## src/rtl/maxnet_pkg.sv

```systemverilog
// Shared types and sizes for the winner-take-all sequencing controller.
package maxnet_pkg;
  localparam int N_NODES = 4;
  localparam int IDX_W   = 2;
  localparam int DATA_W  = 32;

  typedef enum logic [2:0] {
    S_IDLE  = 3'd0,
    S_LOAD1 = 3'd1,
    S_LOAD2 = 3'd2,
    S_ITER  = 3'd3,
    S_DONE  = 3'd4
  } state_e;
endpackage

```

## src/rtl/one_hot_detect.sv

```systemverilog
// Classifies the neuron activity flags: exactly one set, none set, lowest set index.
module one_hot_detect
  import maxnet_pkg::*;
(
  input  logic [N_NODES-1:0] flags,
  output logic               count_is_one,
  output logic               count_is_zero,
  output logic [IDX_W-1:0]   low_idx
);
  assign count_is_zero = (flags == '0);
  // Clearing the lowest set bit leaves zero only for a power of two.
  assign count_is_one  = !count_is_zero && ((flags & (flags - 1'b1)) == '0);

  always_comb begin
    low_idx = '0;
    for (int i = N_NODES - 1; i >= 0; i--) begin
      if (flags[i]) low_idx = IDX_W'(i);
    end
  end
endmodule

```

## src/rtl/maxnet_ctrl.sv

```systemverilog
// Load/feedback sequencer for the 4-neuron maxnet; reports winner, no-winner or timeout.
module maxnet_ctrl
  import maxnet_pkg::*;
#(
  parameter int MAX_ITER = 64,
  parameter int ITER_W   = 7
) (
  input  logic               clk,
  input  logic               rst,
  input  logic               start,
  input  logic [N_NODES-1:0] o,
  input  logic [DATA_W-1:0]  xo0,
  input  logic [DATA_W-1:0]  xo1,
  input  logic [DATA_W-1:0]  xo2,
  input  logic [DATA_W-1:0]  xo3,
  output logic               mux,
  output logic               busy,
  output logic               done,
  output logic [IDX_W-1:0]   winner,
  output logic [DATA_W-1:0]  winner_val,
  output logic               no_winner,
  output logic               timeout
);
  state_e              state_q, state_d;
  logic [ITER_W-1:0]   iter_cnt_q, iter_cnt_d;
  logic                mux_q, mux_d;
  logic                busy_q, busy_d;
  logic                done_q, done_d;
  logic [IDX_W-1:0]    winner_q, winner_d;
  logic [DATA_W-1:0]   winner_val_q, winner_val_d;
  logic                no_winner_q, no_winner_d;
  logic                timeout_q, timeout_d;

  logic                is_one, is_zero;
  logic [IDX_W-1:0]    low_idx;
  logic [DATA_W-1:0]   xo_arr [N_NODES];
  logic                last_iter;

  assign xo_arr[0] = xo0;
  assign xo_arr[1] = xo1;
  assign xo_arr[2] = xo2;
  assign xo_arr[3] = xo3;

  assign last_iter = (iter_cnt_q == ITER_W'(MAX_ITER - 1));

  one_hot_detect u_ohd (
    .flags         (o),
    .count_is_one  (is_one),
    .count_is_zero (is_zero),
    .low_idx       (low_idx)
  );

  always_comb begin
    state_d      = state_q;
    iter_cnt_d   = iter_cnt_q;
    winner_d     = winner_q;
    winner_val_d = winner_val_q;
    no_winner_d  = no_winner_q;
    timeout_d    = timeout_q;
    unique case (state_q)
      S_IDLE: begin
        if (start) begin
          state_d      = S_LOAD1;
          iter_cnt_d   = '0;
          winner_d     = '0;
          winner_val_d = '0;
          no_winner_d  = 1'b0;
          timeout_d    = 1'b0;
        end
      end
      S_LOAD1: state_d = S_LOAD2;
      S_LOAD2: state_d = S_ITER;
      S_ITER: begin
        // Single survivor wins over timeout when both happen on the last step.
        if (is_one) begin
          state_d      = S_DONE;
          winner_d     = low_idx;
          winner_val_d = xo_arr[low_idx];
        end else if (is_zero) begin
          state_d      = S_DONE;
          no_winner_d  = 1'b1;
          winner_d     = '0;
          winner_val_d = '0;
        end else if (last_iter) begin
          state_d      = S_DONE;
          timeout_d    = 1'b1;
          winner_d     = low_idx;
          winner_val_d = xo_arr[low_idx];
        end else begin
          iter_cnt_d   = iter_cnt_q + ITER_W'(1);
        end
      end
      S_DONE:  state_d = S_IDLE;
      default: state_d = S_IDLE;
    endcase
  end

  // Status outputs are registered from the next state so they move with transitions.
  always_comb begin
    mux_d  = (state_d == S_ITER) || (state_d == S_DONE);
    busy_d = (state_d != S_IDLE);
    done_d = (state_d == S_DONE);
  end

  always_ff @(posedge clk or negedge rst) begin
    if (!rst) begin
      state_q      <= S_IDLE;
      iter_cnt_q   <= '0;
      mux_q        <= 1'b0;
      busy_q       <= 1'b0;
      done_q       <= 1'b0;
      winner_q     <= '0;
      winner_val_q <= '0;
      no_winner_q  <= 1'b0;
      timeout_q    <= 1'b0;
    end else begin
      state_q      <= state_d;
      iter_cnt_q   <= iter_cnt_d;
      mux_q        <= mux_d;
      busy_q       <= busy_d;
      done_q       <= done_d;
      winner_q     <= winner_d;
      winner_val_q <= winner_val_d;
      no_winner_q  <= no_winner_d;
      timeout_q    <= timeout_d;
    end
  end

  assign mux        = mux_q;
  assign busy       = busy_q;
  assign done       = done_q;
  assign winner     = winner_q;
  assign winner_val = winner_val_q;
  assign no_winner  = no_winner_q;
  assign timeout    = timeout_q;
endmodule
```

## config.mk

```make
export PLATFORM = ihp-sg13g2
export DESIGN_NAME = maxnet_ctrl
export DESIGN_NICKNAME = d
export VERILOG_FILES = /design/src/rtl/maxnet_pkg.sv /design/src/rtl/one_hot_detect.sv /design/src/rtl/maxnet_ctrl.sv
export SDC_FILE = /design/constraint.sdc
export NUM_CORES = 1
export LEC_CHECK = 0
export ABC_AREA = 1
export BUFFER_PORTS_ARGS = -buffer_cell sg13g2_buf_2
export CORE_MARGIN = 24
export CORE_UTILIZATION = 50
export DETAILED_ROUTE_END_ITERATION = 6
export PLACE_DENSITY = 0.81
export RECOVER_POWER = 25
export REMOVE_ABC_BUFFERS = 1
export SLEW_MARGIN = 15
export SYNTH_ARGS = -nofsm -noshare
export SYNTH_HDL_FRONTEND = slang
export SYNTH_SLANG_ARGS = --single-unit
```

## constraint.sdc

```tcl
create_clock -name clk -period 1.76 [get_ports clk]
set_clock_uncertainty 0.2 [all_clocks]
set_input_delay 0 -clock clk [delete_from_list [all_inputs] [get_ports clk]]
set_output_delay 0 -clock clk [all_outputs]
set_load 0.02 [all_outputs]
```

Word-level counts from Yosys, hierarchy flattened
Cells that the tools add are included.

word-level totals
  bits in registers = 49
  input bits = 135
  output and inout port bits = 39

operators by class
  $lt $le $gt $ge = 1
  bitwise gates (word level) = 2
  muxes and demuxes = 35
  reductions and logical operators = 12
  equality and inequality tests = 13
  $add $sub $neg = 2

operator list
  operator             count
  $mux 32              6
  $bmux 32 s2          1
  $pmux 32 s2          1
  $mux 7               4
  $mux 2               8
  $pmux 7 s2           1
  $mux 3               4
  $pmux 3 s4           1
  $ne 2x2->1 const B   5
  $reduce_and 5->1     2
  $eq 3x2->1 const B   3
  $logic_not 4->1      2
  $add 7x1->7 const B  1
  $eq 7x6->1 const B   1
  $mux 1               6
  $and 4x4->4          1
  $ne 4x3->1 const B   1
  $pmux 1 s2           2
  $pmux 2 s2           1
  $reduce_and 4->1     1
  $sub 4x1->4 const B  1
  $eq 3x1->1 const B   1
  $eq 3x3->1 const B   1
  $ge 3x3->1 const B   1
  other kinds (9)      9

Depth between registers and ports, before layout
Gate-level depths: netlist of the first run.

  word-level depth = 12
  depth in mapped cells = 12

By module
Synthesis of the first run repeated with hierarchy kept, for this count alone.

second synthesis, totals
  cell total of the unflattened synthesis = 435
  area, all modules = 5,766.2 µm²

modules (own cells, without submodules)
  module          instances  area an instance (µm²)  cells each
  maxnet_ctrl     1          5,651.9                 422
  one_hot_detect  1          114.3                   13

Worst setup path before layout of the first run
Ideal clock, no wire load.

  path type = register to register
  from = register iter_cnt_q[0]
  to = register winner_val_q[0], in the netlist winner_val[0]
  setup slack = 434 ps
  cell stages (with the launch flop) = 8
  arrival time = 1,009 ps
  buffers on the path = 1
  period minus slack after synthesis = 1,326 ps
  required time = 1,443 ps
  path through = dfrbpq_1 -> nand2_2 -> nor3_2 -> nand4_1 -> a21oi_2 -> buf_8 -> nand2_2 -> nand2_2

on the way
  cells in the longest elaborated chain, start to end = 3

ends and longest elaborated chain
  what                               line                RTL
  start, declared                    maxnet_ctrl.sv:25   logic [ITER_W-1:0] iter_cnt_q, iter_cnt_d;
  start signal, assigned             maxnet_ctrl.sv:118  iter_cnt_q <= iter_cnt_d;
  $eq 7x6->1                         maxnet_ctrl.sv:44   assign last_iter = (iter_cnt_q == ITER_W'(MAX_ITER - 1));
  $ne 4x3->1 (no source line)        -
  $reduce_and 3->1 (no source line)  -
  end signal, assigned               maxnet_ctrl.sv:123  winner_val_q <= winner_val_d;
  end, declared                      maxnet_ctrl.sv:30   logic [DATA_W-1:0] winner_val_q, winner_val_d;

No other way between the ends.
A chain may end at the register's enable or synchronous reset.

Worst setup path in the final report of the first run
  from = input port o[0]
  to = register winner_val_q[15], in the netlist winner_val[15]

on the way
  cells in the longest elaborated chain, start to end = 9
  elaborated cells on any way between the ends = 17
  classes of those cells = 1 x add/sub; 1 x eq/ne; 8 x mux; 2 x bitwise; 5 x reduce/logical

ends and longest elaborated chain
  what                                                                 line               RTL
  start, declared                                                      maxnet_ctrl.sv:11  input logic [N_NODES-1:0] o,
  parallel branches: the longest is 9 deep, another holds $sub 4x1->4  -

Several ways; the timed one is not identified. The select of a mux whose other input is x is not followed.

==> impl_metrics.json, run 1 <==
{
  "status": "finished, final reports clean",
  "drt_iter0_drc": 477,
  "place_area_mm2": 0.008277,
  "fin_hold_ws_ns": 0.04114,
  "whs_path_depth": 7,
  "ys_ff_latch": 48,
  "peakVddDrop_mv": 15.11,
  "critPathBufInv": 4,
  "synth_cell_types": 22,
  "n_antenna_cell": 0,
  "synth_area_mm2": 0.006559,
  "htreeDepth": 3,
  "grt_antenna_before_repair": 0,
  "final_max_slew_viol_count": 0,
  "place.gp.congestion": 0.5845,
  "die_h_um": 162.5,
  "port_buffers": 173,
  "num_vias": 5331,
  "die_area_mm2": 0.02642,
  "critPathLaunchType": "input port",
  "seqPwrFrac": 0.459,
  "hp-start": "o[3]",
  "final_common_cell": "buf_2",
  "setup_slack_ns": 0.02305,
  "worstReg2RegEnd": "done",
  "ff2ff_path_depth": 5,
  "initial_core_util": 0.5238,
  "cp_max_fo": 7,
  "clock_sinks": 48,
  "postSynthAreaPerCell_um2": 12.47,
  "drv_fanout": 0,
  "routed_wl_um": 25970,
  "clk_latency_ns": 0.23,
  "fmax_mhz": 575.7,
  "cts.reportedPaths.clkPinSlew_ns": 0.05,
  "post-route-period-util": 0.9869,
  "worstSetupEndpointType": "flop",
  "place_ws_ns": 0.1897,
  "ctsLongestPathBuffers": 2,
  "arrival_ns": 1.66,
  "layout-drive-gt1-share": 0.2738,
  "slowest_delay_ns": 0.41,
  "nets": 1021,
  "grt_overflow_total": 0,
  "dieWidth_um": 162.5,
  "power_density_mw_per_mm2": 452.0,
  "relSlewSlack": 0.8978,
  "yosysTopAreaCell": "dfrbpq_1",
  "remaining_drc_errors": 0,
  "taps": 0,
  "reg2reg_setup_slack_ns": 0.09,
  "min_path_type": "in -> reg",
  "synthTopCellsByArea": "dfrbpq_1 36%, nand3_1 19%, nand2_1 17%, nand2_2 11%, nor2b_1 4.6%",
  "comb_power_share": 0.452,
  "cts_root_buf": "buf_4",
  "path_cells": "dlygate4sd3_1 -> inv_1 -> nand2_1 -> nor2_1 -> buf_1 -> buf_1 -> nand3_1 -> nand2_1 -> nor2b_1 -> nand2_2 -> nand2_2",
  "wl_per_cell_um": 29.37,
  "synthCells": 526,
  "clkPwrFrac": 0.089,
  "core_area_mm2": 0.01252,
  "instances_no_fill": 884,
  "grt_max_degree": 9,
  "grt_pass1_wl_um": 37870,
  "rr_startpoint": "iter_cnt_q[0]",
  "stdcell_area_mm2": 0.01063,
  "final.min_clock_period_ns": 1.737,
  "maxCapViolCount": 0,
  "area_growth_pct": 62.05,
  "required_ns": 1.68,
  "numCtsBuffers": 9,
  "final_cell_mix": "158 x buf_2, 153 x nand2_1, 136 x nand3_1, 136 x dlygate4sd3_1, 90 x buf_1",
  "finalHoldViolations": 0,
  "cell_internal_pwr_mw": 3.156,
  "dp_hpwl_um": 15550,
  "crit_type": "in -> reg",
  "viasPerCell": 6.031,
  "power_switching_mw": 1.648,
  "min_to": "iter_cnt_q[6]",
  "yosysTopAreaCellShare": 0.3585,
  "path_delay_family": "buffers and inverters",
  "dp_cells": 735,
  "tightest_slew_ns": 0.2563,
  "grt_usage": 0.1322,
  "drtPass1Iterations": 4,
  "std_cell_rows": 29,
  "yosys_warnings": 1,
  "cts_tree": "built",
  "drt.antenna.violating_nets": 0,
  "ys_seq_area_frac": 0.3585,
  "crit_slowest_cell": "dlygate4sd3_1",
  "grt_pass1_vias": 5093,
  "finalSetupTns_ns": 0,
  "setup_violations": 0,
  "p_sw_frac": 0.3430,
  "power_leakage_nw": 228.4,
  "pin_count": 174
}
logic make-up (layout without fill, tap and decap cells):
family	after synthesis	after routing	share of synthesized area
and+or+nand+nor	410	410	0.5425
xor gates and xnor gates	1	1	0.002213
buffers and inverters	57	415	0.08216
DFF	48	48	0.3585
AOI/OAI and AO/OA	10	10	0.01466
worst min-delay path, cell delays in order:
cell	delay, ns
buf_2	0.07
nand2_1	0.04
nand2_1	0.05
a21oi_1	0.08
nor2_2	0.08
nand2_1	0.05
a21oi_1	0.07
power groups by stage:
stage	registers [mW]	logic (mW)	clock network, mW
5_1_grt	2.23	2.36	0.468
4_1_cts	2.20	2.12	0.423
6_report	2.21	2.17	0.426
2_1_floorplan	2.39	0.893	0
3_3_place_gp	2.21	1.89	0
3_5_place_dp	2.22	1.94	0
what timing repair did:
| item | 4_1_cts | 5_1_grt |
|---|---|---|
| endpoints found under the hold margin | 42 | 0 |
| setup buffers | 0 | 5 |
| hold buffers | 136 | 0 |
| resized for setup | 0 | 7 |
| endpoints found under the setup margin | 0 | 26 |
worst max-delay path by stage:
stage                        from              to  slack [ns]  depth (start not counted)
global route                 o[0]   winner_val[3]       -0.03                         12
detailed placement  iter_cnt_q[0]  winner_val[15]        0.19                          9
finish                       o[0]  winner_val[15]        0.02                         11
floorplan                    o[0]   winner_val[0]       -1.03                          8
global placement    iter_cnt_q[0]  winner_val[25]        0.26                          9
CTS                          o[0]   winner_val[3]        0.04                         13
cells in the mapped netlist:
master and n:
nand2b_1 2, buf_16 1, o21ai_1 3, nand4_1 3, a21oi_1 6, dfrbpq_1 48, buf_2 2, nand2b_2 1
and2_1 1, buf_1 30, nor3_1 2, inv_1 17, buf_8 7, nor2_2 2, a21oi_2 1, nand2_2 64
nor3_2 1, nor2_1 12, nor2b_1 33, nand2_1 153, xnor2_1 1, nand3_1 136
per-stage QoR:
step,total power [mW],utilization
floorplan,3.287,-
global placement,4.101,0.6610
detailed placement,4.158,0.6610
CTS,4.749,0.8487
global route,5.058,0.8487
finish,4.805,0.8487
metal layers:
layer | GRT usage | up-vias | wire, µm
Metal2 | 0.3512 | 2439 | 12620
Metal5 | 0 | - | 55
Metal1 | - | 2451 | -
Metal4 | 0.03969 | 9 | 3762
Metal3 | 0.1647 | 432 | 9529
area by class of cell:
cell class,instances,area (µm²)
repair buffers,389,4380
multi-input cells,421,3674
flip-flops and latches,48,2351
fillers,450,1894
clock buffers,9,130.6
inverters,17,92.53
registers in the layout, indices dropped and copies added, names as in the netlist:
register    cells
busy            1
done            1
iter_cnt_q      7
mux             1
no_winner       1
state_q         2
timeout         1
winner          2
winner_val     32
Power figures use the tool's default switching activity.
==> inputs of run 2 (changes only) <==
Settings changed: CORE_MARGIN 24 to 20.
Clock period 1.76 ns to 1.95 ns, I/O delays scaled along.
==> run 2 against run 1 <==
  * Combinational power shrank 10%
  * Final area grew 0.44%
  * Sequential power shrank 10%
  * First-iteration DRC count shrank 5.7%
  * Worst hold slack lost 0.0097 ns
  * Clock power shrank 12%
  * Global-route usage shrank 0.13 points
  * Via count shrank 4.9%
  * Clock-buffer cell count is the same
==> impl_metrics.json, run 2 (same netlist as run 1, synthesis figures left out) <==
{
  "status": "finished, final reports clean",
  "startpoint": "o[2]",
  "dp_cells": 737,
  "required_ns": 1.86,
  "place.gp.congestion": 0.5805,
  "cp_max_fo": 8,
  "utilization": 0.8525,
  "final_max_slew_viol_count": 0,
  "drtPass1Iterations": 5,
  "numCtsBuffers": 9,
  "power_density_mw_per_mm2": 403.9,
  "cts.reportedPaths.clkPinSlew_ns": 0.04,
  "instances_no_fill": 883,
  "clk_latency_ns": 0.23,
  "arrival_ns": 1.83,
  "viasPerCell": 5.740,
  "grt_pass1_vias": 4850,
  "taps": 0,
  "finalHoldViolations": 0,
  "final_common_cell": "buf_2",
  "tightest_slew_ns": 0.2869,
  "grt_max_degree": 9,
  "grt_pass1_wl_um": 35020,
  "drv_fanout": 0,
  "peakVddDrop_mv": 7.217,
  "reg2reg_setup_slack_ns": 0.25,
  "largest_reg_flops": 32,
  "critPathLaunchType": "input port",
  "final.min_clock_period_ns": 1.915,
  "crit_path_end": "winner_val[29]",
  "ff2ff_path_depth": 8,
  "dp_hpwl_um": 15330,
  "initial_core_util": 0.5238,
  "min_path_type": "in -> reg",
  "relSlewSlack": 0.8856,
  "routed_wl_um": 23390,
  "rr_startpoint": "iter_cnt_q[1]",
  "dieWidth_um": 154.5,
  "p_total_mw": 4.312,
  "htreeDepth": 3,
  "crit_slowest_cell": "dlygate4sd3_1",
  "layout-drive-gt1-share": 0.2843,
  "die_area_mm2": 0.02388,
  "path_cells": "dlygate4sd3_1 -> buf_2 -> inv_1 -> nand2_1 -> nand2_1 -> buf_4 -> buf_2 -> buf_2 -> nand3_1 -> nand3_1 -> dlygate4sd3_1 -> nand2_1 -> nor2b_1 -> nand2_2 -> nand2_2",
  "maxCapViolCount": 0,
  "n_antenna_cell": 0,
  "grt_usage": 0.1309,
  "die_h_um": 154.5,
  "post-route-period-util": 0.9821,
  "nets": 1020,
  "area_growth_pct": 62.77,
  "fmax_mhz": 522.2,
  "power_leakage_nw": 224.6,
  "clock_sinks": 48,
  "slowest_delay_ns": 0.39,
  "grt_antenna_before_repair": 0,
  "place_area_mm2": 0.008310,
  "drt_iter0_drc": 450,
  "worstSetupEndpointType": "flop",
  "setup_violations": 0,
  "cts_tree": "built",
  "grt_overflow_total": 0,
  "stdcell_area_mm2": 0.01068,
  "fin_hold_ws_ns": 0.03149,
  "port_buffers": 173,
  "final_cell_mix": "163 x buf_2, 152 x nand2_1, 137 x dlygate4sd3_1",
  "worstReg2RegEnd": "winner_val[29]",
  "remaining_drc_errors": 0,
  "crit_type": "in -> reg",
  "wl_per_cell_um": 26.49,
  "pin_count": 174,
  "core_area_mm2": 0.01252,
  "drt.antenna.violating_nets": 0,
  "ctsLongestPathBuffers": 2,
  "cts_root_buf": "buf_4",
  "std_cell_rows": 29,
  "num_vias": 5068
}
-- run 2: area by class of cell --
cell class	instances	area, µm²
flip-flops and latches	48	2351
fillers	457	1847
repair buffers	388	4416
clock buffers	9	130.6
inverters	17	92.53
multi-input cells	421	3685
-- run 2: worst min path at each step --
stage / start / end / slack, ns / cells after the start
finish: o[3] / iter_cnt_q[6] / 0.03 / 7
global route: o[3] / iter_cnt_q[6] / 0.06 / 7
CTS: o[3] / iter_cnt_q[6] / 0.02 / 7
detailed placement: rst / mux / 0.02 / 1
global placement: rst / mux / 0.03 / 1
floorplan: rst / busy / -0.10 / 0
-- run 2: report_power, final --
group,switching [mW],internal [mW]
clock network,0.203,0.170
registers,0.132,1.86
logic,1.14,0.812
-- run 2: per-stage QoR --
| step | setup slack [ns] | TNS, ns |
|---|---|---|
| final | 0.03486 | 0 |
| after global routing | -0.01994 | -0.02098 |
| after CTS | 0.03549 | 0 |
| after detailed placement | 0.3501 | 0 |
| after global placement | 0.4528 | 0 |
| after floorplan | -0.8380 | -27.37 |
-- run 2: routing by layer --
metal | wire [µm] | GRT usage | vias to the layer above | part of all wire
Metal1 | - | - | 2450 | -
Metal2 | 12350 | 0.3674 | 2304 | 0.53
Metal3 | 8456 | 0.1623 | 312 | 0.36
Metal4 | 2578 | 0.02295 | 2 | 0.11
Metal5 | 2 | 0 | - | 0.000086
-- run 2: worst max-delay path: cells and delay by family --
kind | cells | cell delay, ns
simple gates | 8 | 0.54
buf+inv | 7 | 1.28
-- run 2: repair_timing --
item / CTS / global route
gates resized for setup: 0 / 15
endpoints found under the hold margin: 44 / 0
hold buffers: 137 / 0
endpoints found under the setup margin: 0 / 23
setup buffers: 0 / 0
==> inputs of run 3 (changes only) <==
Settings changed: CELL_PAD_IN_SITES_DETAIL_PLACEMENT set to 0, CELL_PAD_IN_SITES_GLOBAL_PLACEMENT set to 1, CORE_UTILIZATION 50 to 36, RECOVER_POWER 25 to unset.
==> run 3 against run 2 <==
  * Non-clock buffer count shrank 7
  * Critical path depth shrank 4
  * Register-to-register slack better by 0.08 ns
  * Sequential share of layout area is 0.12 points higher
  * Critical endpoint is now winner[0]
  * Largest power group unchanged
==> impl_metrics.json, run 3 (same netlist as run 1, synthesis figures left out) <==
{
  "status": "finished, final reports clean",
  "routed_wl_um": 21670,
  "critPathLaunchType": "input port",
  "required_ns": 1.86,
  "clock_sinks": 48,
  "grt_pass1_vias": 4898,
  "drt_iter0_drc": 194,
  "final_cell_mix": "185 x buf_2, 152 x nand2_1, 137 x dlygate4sd3_1",
  "ctsLongestPathBuffers": 2,
  "finalSetupTns_ns": 0,
  "reg2reg_setup_slack_ns": 0.33,
  "maxCapViolCount": 0,
  "viasPerCell": 5.265,
  "core_area_mm2": 0.01778,
  "drt.antenna.violating_nets": 0,
  "wl_per_cell_um": 24.73,
  "die_area_mm2": 0.03062,
  "numCtsBuffers": 9,
  "final_common_cell": "buf_2",
  "taps": 0,
  "n_antenna_cell": 0,
  "cts_root_buf": "buf_4",
  "largest_reg_flops": 32,
  "final.min_clock_period_ns": 1.881,
  "fmax_mhz": 531.5,
  "post-route-period-util": 0.9648,
  "grt_pass1_wl_um": 33330,
  "drv_fanout": 0,
  "num_vias": 4612,
  "nets": 1013,
  "min_path_type": "in -> reg",
  "place_area_mm2": 0.008201,
  "relSlewSlack": 0.8960,
  "final_max_slew_viol_count": 0,
  "layout-drive-gt1-share": 0.3071,
  "tightest_slew_ns": 0.2608,
  "grt_usage": 0.09482,
  "cp_max_fo": 3,
  "setup_violations": 0,
  "remaining_drc_errors": 0,
  "clk_latency_ns": 0.23,
  "fillers": 951,
  "dp_hpwl_um": 15510,
  "grt_antenna_before_repair": 0,
  "drtPass1Iterations": 4,
  "std_cell_rows": 35,
  "dieWidth_um": 175.0,
  "cts.reportedPaths.clkPinSlew_ns": 0.05,
  "power_density_mw_per_mm2": 405.6,
  "power_leakage_nw": 538.3,
  "grt_overflow_total": 0,
  "rsz0062_at_grt": "true",
  "worstSetupEndpointType": "flop",
  "arrival_ns": 1.79,
  "p_total_mw": 4.307,
  "die_h_um": 175.0,
  "area_growth_pct": 61.88,
  "initial_core_util": 0.3689,
  "port_buffers": 173,
  "place.gp.congestion": 0.5967,
  "htreeDepth": 3,
  "stdcell_area_mm2": 0.01062,
  "grt_max_degree": 9,
  "cts_tree": "built",
  "finalHoldViolations": 0,
  "peakVddDrop_mv": 19.41,
  "pin_count": 174,
  "crit_type": "in -> reg"
}
## run 3: routing by layer
metal | GRT usage | part of all wire | wire length (µm) | up-vias
Metal3 | 0.1422 | 0.43 | 9223 | 139
Metal4 | 0.003247 | 0.038 | 819 | 0
Metal5 | 0 | 0 | 0 | -
Metal1 | - | - | - | 2432
Metal2 | 0.2468 | 0.54 | 11620 | 2041
## run 3: worst paths after layout
path                          startpoint       endpoint  cells past startpoint
max                                 o[3]      winner[0]                     11
min                                 o[2]  iter_cnt_q[6]                      7
max reg2reg                iter_cnt_q[0]  winner_val[2]                      8
min reg2reg                iter_cnt_q[6]  iter_cnt_q[6]                      2
max in group asynchronous            rst  winner_val[8]                      4
min in group asynchronous            rst  winner_val[4]                      2
## run 3: through the flow
stage | setup slack [ns] | hold WS (ns) | utilization | std cells
6_report | 0.06857 | 0.03089 | 0.5971 | 876
5_1_grt | -0.009480 | 0.05119 | 0.5971 | 876
4_1_cts | 0.02207 | 0.01043 | 0.5935 | 872
3_5_place_dp | 0.2666 | 0.05045 | 0.4612 | 727
3_3_place_gp | 0.3373 | 0.05177 | 0.4612 | 727
2_1_floorplan | -0.8380 | -0.1030 | - | 486
## run 3: final cells by class
cell class | instances | area, µm² | area share
Timing Repair Buffer | 381 | 4365 | 0.4111
Multi-Input combinational cell | 421 | 3676 | 0.3462
Sequential cell | 48 | 2351 | 0.2215
Clock buffer | 9 | 130.6 | 0.01230
Inverter | 17 | 94.35 | 0.008886
## run 3: report_power, final
part           internal [mW]  switching [mW]
registers               1.86           0.129
logic                  0.855            1.09
clock network          0.170           0.205
total                   2.88            1.42
## run 3: critical path: stages
cell and delay [ns]:
dlygate4sd3_1 0.36, buf_2 0.09, nor2_1 0.10, dlygate4sd3_1 0.40
inv_1 0.04, a21oi_1 0.12, dlygate4sd3_1 0.41, inv_1 0.03
a21oi_1 0.12, nand2b_1 0.09, nand2_1 0.04
## run 3: repair_timing
item,4_1_cts,5_1_grt
endpoints found under the hold margin,41,1
gates resized for setup,0,11
endpoints found under the setup margin,0,20
hold buffers,136,1
setup buffers,0,3
